$ cat src/rtl/ps2_host_tx.sv
`default_nettype none
// ============================================================================
// Module   : ps2_host_tx
// Desc     : PS/2 host-to-device command transmitter driving open-drain pads
//            through output enables. Optional retry-once: PS2_TX_RETRY_EN.
// Revision : 1.0 - initial release
// ============================================================================
module ps2_host_tx #(
  parameter int CLK_FREQ_HZ    = 100_000_000,
  parameter int INHIBIT_CYCLES = 10_000,
  parameter int TIMEOUT_CYCLES = 1_500_000,
  parameter int FILTER_LEN     = 8
) (
  input  logic       clk,
  input  logic       rst,
  input  logic [7:0] tx_data,
  input  logic       tx_valid,
  output logic       tx_ready,
  output logic       tx_busy,
  output logic       tx_done,
  output logic       tx_err,
  output logic [1:0] tx_err_code,
  input  logic       ps2_clk_i,
  input  logic       ps2_data_i,
  output logic       ps2_clk_oe,
  output logic       ps2_data_oe
);

  localparam int c_inh_w = $clog2(INHIBIT_CYCLES);
  localparam int c_to_w  = $clog2(TIMEOUT_CYCLES);
  localparam int c_flt_w = $clog2(FILTER_LEN);

  localparam logic [c_inh_w-1:0] c_inh_last = c_inh_w'(INHIBIT_CYCLES - 1);
  localparam logic [c_to_w-1:0]  c_to_last  = c_to_w'(TIMEOUT_CYCLES - 1);
  localparam logic [c_flt_w-1:0] c_flt_last = c_flt_w'(FILTER_LEN - 1);

  generate
    if (CLK_FREQ_HZ < 1 || INHIBIT_CYCLES < 2 || TIMEOUT_CYCLES < 2 || FILTER_LEN < 2) begin : g_param_check
      $error("ps2_host_tx: parameter out of range");
    end
  endgenerate

  typedef enum logic [1:0] {
    S_IDLE      = 2'd0,
    S_INHIBIT   = 2'd1,
    S_XFER      = 2'd2,
    S_WAIT_IDLE = 2'd3
  } state_t;

  state_t               r_state, w_next;
  logic                 r_armed;
  logic                 r_clk_s1, r_clk_s2, r_dat_s1, r_dat_s2;
  logic                 r_clk_flt, r_clk_flt_d;
  logic [c_flt_w-1:0]   r_flt_cnt;
  logic [c_inh_w-1:0]   r_inh_cnt;
  logic [c_to_w-1:0]    r_to_cnt;
  logic [3:0]           r_n;
  logic [7:0]           r_data;
  logic                 r_par;
  logic                 r_done, r_err;
  logic [1:0]           r_err_code;
`ifdef PS2_TX_RETRY_EN
  logic                 r_retried;
  logic                 w_retry;
`endif

  logic                 w_fall, w_edge, w_to_clr, w_timeout;
  logic                 w_accept, w_clk_oe, w_data_oe;
  logic                 w_fail, w_done, w_err;
  logic [1:0]           w_fail_code;

  // Line conditioning: 2-FF synchronisers, then a run-length filter on ps2_clk.
  always_ff @(posedge clk) begin
    if (rst) begin
      r_clk_s1    <= 1'b1;
      r_clk_s2    <= 1'b1;
      r_dat_s1    <= 1'b1;
      r_dat_s2    <= 1'b1;
      r_clk_flt   <= 1'b1;
      r_clk_flt_d <= 1'b1;
      r_flt_cnt   <= '0;
    end else begin
      r_clk_s1    <= ps2_clk_i;
      r_clk_s2    <= r_clk_s1;
      r_dat_s1    <= ps2_data_i;
      r_dat_s2    <= r_dat_s1;
      r_clk_flt_d <= r_clk_flt;
      if (r_clk_s2 == r_clk_flt) begin
        r_flt_cnt <= '0;
      end else if (r_flt_cnt == c_flt_last) begin
        r_clk_flt <= r_clk_s2;
        r_flt_cnt <= '0;
      end else begin
        r_flt_cnt <= r_flt_cnt + 1'b1;
      end
    end
  end

  assign w_fall = r_clk_flt_d & ~r_clk_flt;
  assign w_edge = r_clk_flt_d ^ r_clk_flt;

  // Before the first device edge the only rising edge is our own clock release,
  // so it must not restart the no-activity timer.
  assign w_to_clr  = (r_state == S_XFER && r_n == 4'd0) ? w_fall : w_edge;
  assign w_timeout = (r_to_cnt == c_to_last) && !w_to_clr;

  always_ff @(posedge clk) begin
    if (rst) begin
      r_state    <= S_IDLE;
      r_armed    <= 1'b0;
      r_inh_cnt  <= '0;
      r_to_cnt   <= '0;
      r_n        <= '0;
      r_data     <= '0;
      r_par      <= 1'b0;
      r_done     <= 1'b0;
      r_err      <= 1'b0;
      r_err_code <= 2'b00;
`ifdef PS2_TX_RETRY_EN
      r_retried  <= 1'b0;
`endif
    end else begin
      r_state    <= w_next;
      r_armed    <= 1'b1;
      r_done     <= w_done;
      r_err      <= w_err;
      r_err_code <= w_err ? w_fail_code : 2'b00;

      if (w_accept) begin
        r_data <= tx_data;
        r_par  <= ~^tx_data;
      end

      if (r_state == S_INHIBIT && w_next == S_INHIBIT) r_inh_cnt <= r_inh_cnt + 1'b1;
      else                                           r_inh_cnt <= '0;

      if (r_state == S_XFER || r_state == S_WAIT_IDLE)
        r_to_cnt <= w_to_clr ? '0 : r_to_cnt + 1'b1;
      else
        r_to_cnt <= '0;

      if (r_state != S_XFER) r_n <= '0;
      else if (w_fall)       r_n <= r_n + 4'd1;

`ifdef PS2_TX_RETRY_EN
      if (w_accept)     r_retried <= 1'b0;
      else if (w_retry) r_retried <= 1'b1;
`endif
    end
  end

  always_comb begin
    w_next      = r_state;
    w_accept    = 1'b0;
    w_clk_oe    = 1'b0;
    w_data_oe   = 1'b0;
    w_fail      = 1'b0;
    w_fail_code = 2'b00;
    w_done      = 1'b0;
    w_err       = 1'b0;
`ifdef PS2_TX_RETRY_EN
    w_retry     = 1'b0;
`endif

    case (r_state)
      S_IDLE: begin
        if (tx_valid && r_armed) begin
          w_accept = 1'b1;
          w_next   = S_INHIBIT;
        end
      end
      S_INHIBIT: begin
        w_clk_oe = 1'b1;
        if (r_inh_cnt == c_inh_last) begin
          w_data_oe = 1'b1;
          w_next    = S_XFER;
        end
      end
      S_XFER: begin
        // Open-drain: enable asserted drives a 0 onto the line.
        case (r_n)
          4'd0:    w_data_oe = 1'b1;
          4'd1:    w_data_oe = ~r_data[0];
          4'd2:    w_data_oe = ~r_data[1];
          4'd3:    w_data_oe = ~r_data[2];
          4'd4:    w_data_oe = ~r_data[3];
          4'd5:    w_data_oe = ~r_data[4];
          4'd6:    w_data_oe = ~r_data[5];
          4'd7:    w_data_oe = ~r_data[6];
          4'd8:    w_data_oe = ~r_data[7];
          4'd9:    w_data_oe = ~r_par;
          default: w_data_oe = 1'b0;
        endcase
        if (w_fall && r_n == 4'd10) begin
          if (r_dat_s2) begin
            w_fail      = 1'b1;
            w_fail_code = 2'b10;
          end else begin
            w_next = S_WAIT_IDLE;
          end
        end else if (w_timeout) begin
          w_fail      = 1'b1;
          w_fail_code = 2'b01;
        end
      end
      S_WAIT_IDLE: begin
        if (r_clk_flt && r_dat_s2) begin
          w_done = 1'b1;
          w_next = S_IDLE;
        end else if (w_timeout) begin
          w_fail      = 1'b1;
          w_fail_code = 2'b01;
        end
      end
      default: w_next = S_IDLE;
    endcase

    if (w_fail) begin
`ifdef PS2_TX_RETRY_EN
      if (!r_retried) begin
        w_retry = 1'b1;
        w_next  = S_INHIBIT;
      end else begin
        w_err  = 1'b1;
        w_next = S_IDLE;
      end
`else
      w_err  = 1'b1;
      w_next = S_IDLE;
`endif
    end
  end

  assign tx_ready    = (r_state == S_IDLE) && r_armed;
  assign tx_busy     = (r_state != S_IDLE);
  assign tx_done     = r_done;
  assign tx_err      = r_err;
  assign tx_err_code = r_err_code;
  assign ps2_clk_oe  = w_clk_oe;
  assign ps2_data_oe = w_data_oe;

endmodule
`default_nettype wire

$ cat config.mk
export PLATFORM = ihp-sg13g2
export DESIGN_NAME = ps2_host_tx
export DESIGN_NICKNAME = d
export VERILOG_FILES = /design/src/rtl/ps2_host_tx.sv
export SDC_FILE = /design/constraint.sdc
export NUM_CORES = 1
export LEC_CHECK = 0
export BUFFER_PORTS_ARGS = -buffer_cell sg13g2_buf_2
export CAP_MARGIN = 20
export CORE_AREA = 18 18 142 145
export DETAILED_ROUTE_END_ITERATION = 10
export DIE_AREA = 0 0 160 163
export SLEW_MARGIN = 20
export SYNTH_ARGS = -nofsm -noshare
export SYNTH_HDL_FRONTEND = slang
export SYNTH_SLANG_ARGS = --single-unit
$ cat constraint.sdc
create_clock -name clk -period 2.1 [get_ports clk]
set_clock_uncertainty 0.15 [all_clocks]
set_input_delay 0.525 -clock clk [delete_from_list [all_inputs] [get_ports clk]]
set_output_delay 0.525 -clock clk [all_outputs]
set_load 0.02 [all_outputs]
* Word-level counts from Yosys, hierarchy flattened *
Index checks and enable logic that the tools add are counted.

cells by class
  add/subtract/negate cells = 4
  equal/unequal tests = 19
  muxes and demuxes = 27
  bitwise operators = 17
  reduce and logical (&&, ||, !) cells = 20

operators with widths
  cell                   count
  $add 21x1->21 const B  1
  $eq 21x21->1 const B   1
  $mux 2                 9
  $eq 4x3->1 const B     4
  $not 1->1              15
  $add 14x1->14 const B  1
  $eq 14x14->1 const B   1
  $mux 1                 13
  $eq 4x4->1 const B     3
  $pmux 1 s10            1
  $eq 4x2->1 const B     2
  $pmux 2 s4             1
  $reduce_or 2->1        4
  $reduce_xnor 8->1      1
  $logic_and 1x1->1      7
  $reduce_or 3->1        2
  $add 4x1->4 const B    1
  $eq 2x1->1 const B     2
  $eq 2x2->1 const B     2
  $eq 4x1->1 const B     1
  $logic_not 4->1        1
  $pmux 1 s2             2
  $pmux 2 s2             1
  $add 3x1->3 const B    1
  10 further kinds       10

word-level totals
  bits in registers = 64
  input port bits = 13
  output and inout bits = 8
  word-level logic and storage cells = 104

* Logic depth before layout (Yosys ltp) *
Gate-level depths: netlist of run 1.

  depth in word-level cells = 13
  mapped depth = 6
  mapped depth without buffers = 5

* Least setup slack after synthesis of run 1 *
OpenSTA, ideal clock, no wires.

  path kind = register to output
  start = reg r_n[0]
  end = out ps2_data_oe
  data arrival time = 0.907 ns
  path slack = 0.518 ns
  stages on the path, launching flop included = 7
  buffers on the path = 1
  path through = dfrbpq_1 buf_1 mux4_1 nor2_1 nand2_1 o21ai_1 a21o_1

on the way
  longest elaborated chain between the ends = 3

ends and longest elaborated chain
  what                                line  source
  start, declared                     57    logic [3:0] r_n;
  start signal, assigned              143   else if (w_fall) r_n <= r_n + 4'd1;
  $eq 4x4->1 (tied with other cells)  181   case (r_n)
  $pmux 1 s10 (*)                     181
  $pmux 1 s2 (*)                      165   case (r_state)
  end, declared                       26    output logic ps2_data_oe

Every way passes the cells marked *; elsewhere a longest branch is shown, timed or not.

* Worst setup path after layout of run 1 *
  start = reg r_n[1]
  end = out ps2_data_oe

Same word-level chain as after synthesis.

==> results of run 1 <==
==> sequential cells by signal, summed over array words and instances (netlist names), 2 cells and up <==
| register | cells |
|---|---|
| r_to_cnt | 21 |
| r_inh_cnt | 14 |
| r_data | 8 |
| r_n | 4 |
| r_flt_cnt | 3 |
| r_state | 2 |
| tx_err_code | 2 |
==> critical path, stage by stage, from the launching register on <==
cell and delay [ns]:
dfrbpq_1 0.18, buf_2 0.12, nor2b_1 0.09, a221oi_1 0.16, a21oi_1 0.06, o21ai_1 0.12
a21o_1 0.14, buf_2 0.11
==> area by class of cell <==
cell class	count	area, um^2	share of cell area [%]
Clock buffer	17	392	5.87
Inverter	6	32.7	0.490
Multi-Input combinational cell	232	2370	35.5
Sequential cell	64	3140	47.0
Tie cell	64	464	6.96
Timing Repair Buffer	33	279	4.19
==> how the worst max path moves through the flow <==
stage	depth (start not counted)	end	slack [ns]
4_1_cts	6	ps2_data_oe	0.04
6_report	7	ps2_data_oe	0.13
3_3_place_gp	6	ps2_data_oe	0.43
3_5_place_dp	6	ps2_data_oe	0.40
5_1_grt	6	ps2_data_oe	0.008
2_1_floorplan	6	ps2_data_oe	0.52
==> cells by family (layout without fill, tap and decap cells) <==
family                    count (synthesis)  count (layout)  synth area share [%]
and+or+nand+nor                         161             161                  24.9
DFF                                      64              64                  56.0
xor gates and xnor gates                 47              47                  12.2
AOI/OAI and AO/OA                        22              22                  3.92
buffers and inverters                    15              56                  1.75
muxes                                     2               2                  1.01
other                                     1              64                 0.130
==> power breakdown <==
| part | switching [mW] | internal [mW] |
|---|---|---|
| Sequential | 0.00673 | 1.66 |
| Combinational | 0.0439 | 0.0278 |
| Clock | 0.317 | 0.572 |
| Total | 0.368 | 2.26 |
==> metal layers <==
metal | track usage (%) | part of all wire (%)
Metal2 | 10.9 | 56
Metal3 | 6.89 | 43
Metal4 | 0 | 0.29
Metal5 | 0 | 0
==> metrics by stage <==
step / instances / util, % / worst slack, ns / hold WS [ns]
2_1_floorplan: 375 / - / 0.518 / 0.116
3_5_place_dp: 398 / 40.7 / 0.403 / 0.119
6_report: 416 / 43.4 / 0.131 / 0.132
3_3_place_gp: 398 / 40.7 / 0.433 / 0.120
5_1_grt: 416 / 43.4 / 0.00838 / 0.141
4_1_cts: 415 / 43.2 / 0.0412 / 0.133
==> cells in the final DEF, fill, tap and decap left out, types with 6 or more instances in the layout <==
master    count
inv_1         6
nor2b_1       9
buf_8        16
xnor2_1      22
nor2_1       48
a21oi_1      11
buf_2        22
nand4_1      12
and2_1        8
nand2_1      36
o21ai_1       7
tiehi        64
dfrbpq_1     64
xor2_1       25
nand3_1      15
buf_1        11
==> what timing repair did <==
| item | in CTS | in global routing |
|---|---|---|
| resized for setup | 0 | 3 |
| hold buffers | 0 | 0 |
| setup endpoints to repair | 0 | 1 |
| setup buffers | 0 | 1 |
| endpoints found under the hold margin | 0 | 0 |
==> impl_metrics.csv, run 1 <==
group,metric,value,unit
run_status,outcome,"complete, but fails checks",
run_status,violations,"fanout limit",
detailed_routing,metal4_length,22,um
logic_synthesis,ys_seq_area_share,56.0,%
setup_path,cp.required,1.42,ns
pwr,finalPower,2.62,mW
sta,finalMaxSlewViolations,0,
pwr,power.leakage,569,nW
sta,slew_headroom,85.4,%
setup_path,rr_worst_depth,7,
detailed_routing,firstDrtPassIters,5,
sta,rsz0062_at_grt,"no",
setup_path,arrival,1.29,ns
finish,nets,431,
setup_path,rrSetupSlack,0.54,ns
placed_design,gp_congestion,0.484,
grt,grt_max_degree,17,
sta,drv_fanout,1,
grt,antenna_found_initial,0,
placed_design,place_area,0.00626,mm^2
logic_synthesis,synth_most_common_cell,"dfrbpq_1",
grt,grt_pass1_vias,2257,
die,design.die.area,0.0261,mm^2
detailed_routing,drc,0,
detailed_routing,routedWlPerCell,18.2,um
pwr,vdd.ir_drop.worst,0.00706,V
finish,areaGrowthSynthToFinish,19.3,%
finish,n_fill_cell,946,
detailed_routing,via_per_inst,5.18,
die,die_w,160,um
clock_network,clk_latency,0.33,ns
placed_design,dpl.hpwl,5860,um
clock_network,cts_num_sinks,64,
detailed_routing,vias,2154,
logic_synthesis,syn_avg_cell_area,17.9,um^2
grt,grt_use_total,4.33,%
setup_path,path_class,"reg -> out",
clock_network,cts_root_buffer,"buf_4",
clock_network,cts_buffers,17,
logic_synthesis,syn_inst,312,
sta,fin_crit_sh,93.8,%
grt,grt_overflow,0,
setup_path,cp_max_fo,8,
setup_path,r2r-end,"r_to_cnt[14]",
min_path,holdPathStages,1,
clock_network,cts_tree,"built",
logic_synthesis,synth_cell_types,28,
die,die_y,163,um
pwr,power_density,393,mW/mm^2
die,row_count,33,
clock_network,path_clk_slew,0.03,ns
grt,grt_pass1_wl,12800,um
sta,fmax,508,MHz
min_path,whs_endpoint,"r_clk_s2",
logic_synthesis,ys_seq_elements,64,
min_path,hold_path.class,"reg -> reg",
logic_synthesis,ys_top_cells_by_area,"dfrbpq_1, xor2_1, nor2_1",
detailed_routing,drtIter0Drc,103,
detailed_routing,wl_metal2,4260,um
job,maxCapViolations,0,
sta,setup_viol,0,
detailed_routing,drtAntennaViolNets,0,
logic_synthesis,syn-cell-area,0.00559,mm^2
sta,final_hold_viol_count,0,
die,tap_cells,0,
die,fp.coreArea,0.0154,mm^2
setup_path,startpoint,"r_n[1]",
finish,fin_area,0.00667,mm^2
finish,drive_gt1_share,10.8,%
clock_network,htreeDepth,4,
setup_path,r2r_start,"r_n[0]",
logic_synthesis,ys_warn_count,1,
sta,min_period,1.97,ns
logic_synthesis,synth_ff_type,"dfrbpq_1",
detailed_routing,wirelength,7560,um
die,ioPinCount,21,
detailed_routing,wl_metal3,3280,um
logic_synthesis,synth_top_area_share,56.0,%
setup_path,crit_path_start_kind,"register",
finish,diodes,0,
logic_synthesis,synth_common_cells,"dfrbpq_1, nor2_1, nand2_1",
setup_path,cp-end-kind,"output port",
sta,worst_pin_slew,0.367,ns
die,start_util,36.4,%
min_path,holdCritStartpoint,"r_clk_s1",
placed_design,port_buffers,20,
sta,finalSetupTns,0,ns
clock_network,clock_path_buffers,2,
logic_synthesis,synth_top_area_cell,"dfrbpq_1",
Power figures use the tool's default switching activity.
==> run 2, diff against run 1 <==
--- a/config.mk
+++ b/config.mk
@@ -8,8 +8,10 @@
 export BUFFER_PORTS_ARGS = -buffer_cell sg13g2_buf_2
 export CAP_MARGIN = 20
 export CORE_AREA = 18 18 142 145
+export CTS_BUF_LIST = sg13g2_buf_4
 export DETAILED_ROUTE_END_ITERATION = 10
 export DIE_AREA = 0 0 160 163
+export HOLD_SLACK_MARGIN = 0.06
 export SLEW_MARGIN = 20
 export SYNTH_ARGS = -nofsm -noshare
 export SYNTH_HDL_FRONTEND = slang
==> run 2 against run 1 <==
  * The flow still finishes with violations (fanout limit)
  * Power fell by 13%
  * Combinational power is essentially flat
  * First-iteration DRC count is 14% lower
  * Register-to-register slack about the same
  * Die area unchanged
  * Critical endpoint unchanged
  * Highest routed layer is now Metal5
==> impl_metrics.csv, run 2 (synthesized netlist as in run 1, its figures left out) <==
group,metric,value,unit
detailed_routing,drtIter0Drc,89,
sta,fin_crit_sh,93.9,%
die,ioPinCount,21,
grt,grt_use_total,4.31,%
run_status,violations,"fanout limit",
finish,diodes,0,
sta,setup_viol,0,
sta,slew_headroom,85.3,%
setup_path,critical_path_buf_inv_count,2,
die,row_count,33,
setup_path,rr_worst_depth,7,
setup_path,cp_max_fo,8,
finish,largest_reg_flops,21,
finish,largest-register,"r_to_cnt",
pwr,vdd.ir_drop.worst,0.00367,V
setup_path,crit_chain,"buf_1, nor2b_1, a221oi_1, a21oi_1, o21ai_1, a21o_1, buf_2",
finish,reg_top3,"r_to_cnt: 21 flops, r_inh_cnt: 14 flops, r_data: 8 flops",
clock_network,clock_path_buffers,2,
setup_path,cp-end-kind,"output port",
placed_design,dp_cells,398,
setup_path,r2r_start,"r_n[0]",
finish,multi_input_area,0.00237,mm^2
finish,final_cell_mix,"dfrbpq_1, tiehi, nor2_1",
setup_path,rrSetupSlack,0.55,ns
setup_path,path_class,"reg -> out",
clock_network,path_clk_slew,0.04,ns
sta,min_period,1.97,ns
pwr,sw_frac_of_total,13.6,%
finish,areaGrowthSynthToFinish,16.5,%
detailed_routing,firstDrtPassIters,4,
setup_path,cp_top_family,"compound AO/OA/AOI/OAI gates",
grt,grt_overflow,0,
pwr,clkPwrFrac,24.3,%
detailed_routing,drtAntennaViolNets,0,
sta,finalMaxSlewViolations,0,
sta,rsz0062_at_grt,"no",
die,fp.coreArea,0.0154,mm^2
die,die_y,163,um
finish,nets,430,
sta,layout_setup_ws,0.127,ns
clock_network,cts_tree,"built",
setup_path,critPathMaxStageDelay,0.18,ns
clock_network,cts_root_buffer,"buf_4",
min_path,holdPathStages,1,
pwr,power.leakage,572,nW
run_status,outcome,"complete, but fails checks",
sta,finalSetupTns,0,ns
sta,final_hold_viol_count,0,
clock_network,post_cts.repair.setup_buffers,0,
finish,instances_no_fill,415,
clock_network,clk_latency,0.28,ns
die,die_w,160,um
detailed_routing,drc,0,
detailed_routing,vias,2146,
setup_path,cp.required,1.42,ns
detailed_routing,via_per_inst,5.17,
die,design.die.area,0.0261,mm^2
clock_network,cts_num_sinks,64,
clock_network,cts_buffers,17,
min_path,whs_endpoint,"r_clk_s2",
finish,regArea,0.00314,mm^2
finish,n_fill_cell,963,
sta,worst_pin_slew,0.370,ns
min_path,hold_path.class,"reg -> reg",
setup_path,startpoint,"r_n[1]",
pwr,internal-power,1.97,mW
sta,whs,0.135,ns
finish,drive_gt1_share,10.6,%
job,maxCapViolations,0,
clock_network,hold_buffers,0,
grt,antenna_found_initial,0,
pwr,pwr-share-comb,3.1,%
pwr,p_switching,0.312,mW
setup_path,crit_path_start_kind,"register",
placed_design,dpl.hpwl,5860,um
detailed_routing,routedWlPerCell,18.3,um
pwr,power_density,351,mW/mm^2
sta,drv_fanout,1,
placed_design,gp_congestion,0.484,
pwr,p_seq_share,72.6,%
die,start_util,36.4,%
setup_path,r2r-end,"r_to_cnt[14]",
min_path,holdCritStartpoint,"r_clk_s1",
placed_design,pre_cts_ws,0.403,ns
sta,fmax,507,MHz
die,tap_cells,0,
clock_network,htreeDepth,4,
grt,grt_pass1_vias,2262,
placed_design,port_buffers,20,
detailed_routing,wirelength,7580,um
setup_path,arrival,1.30,ns
grt,grt_pass1_wl,12800,um
grt,grt_max_degree,17,
setup_path,worst_path_max_delay_cell,"dfrbpq_1",
[run 2: worst max path at each step]
stage | to | slack (ns) | cells after the start
floorplan | ps2_data_oe | 0.52 | 6
finish | ps2_data_oe | 0.13 | 7
global route | ps2_data_oe | 0.007 | 7
global placement | ps2_data_oe | 0.43 | 6
CTS | ps2_data_oe | 0.09 | 6
detailed placement | ps2_data_oe | 0.40 | 6
[run 2: final cells by class]
class                           count  share of cell area, %
Clock buffer                       17                   3.79
Inverter                            6                  0.501
Multi-Input combinational cell    232                   36.3
Sequential cell                    64                   48.1
Tie cell                           64                   7.13
Timing Repair Buffer               32                   4.15
[run 2: worst reg2reg max path: stages, from the launching register on]
cell	delay, ns
dfrbpq_1	0.23
buf_1	0.14
or4_1	0.24
o21ai_1	0.10
nand3b_1	0.11
buf_1	0.17
buf_1	0.19
nor2_1	0.09
[run 2: power groups by stage]
stage | Clock (mW) | Combinational, mW | Sequential, mW
after floorplan | 0 | 0.0487 | 1.68
after global placement | 0 | 0.0694 | 1.68
after detailed placement | 0 | 0.0706 | 1.68
after CTS | 0.581 | 0.0708 | 1.66
after global routing | 0.629 | 0.0824 | 1.66
final | 0.555 | 0.0718 | 1.66
[run 2: what timing repair did]
item,4_1_cts,5_1_grt
gates resized for setup,0,2
setup endpoints to repair,0,1
hold endpoints to repair,0,0
[run 2: routing by layer]
metal   up-vias  part of all wire (%)  routed length (um)  track usage (%)
Metal4        2                  0.66                  50                0
Metal3       21                    43                3260             6.82
Metal2      886                    56                4270             11.0
Metal5        -                 0.026                   2                0
Metal1     1237                     -                   -                -
[run 2: through the flow]
step                      area (um^2)  power, mW  utilization (%)
after floorplan                  6050       1.72                -
after global placement           6260       1.75             40.7
after detailed placement         6260       1.75             40.7
after CTS                        6500       2.31             42.3
after global routing             6520       2.37             42.4
final                            6520       2.29             42.4
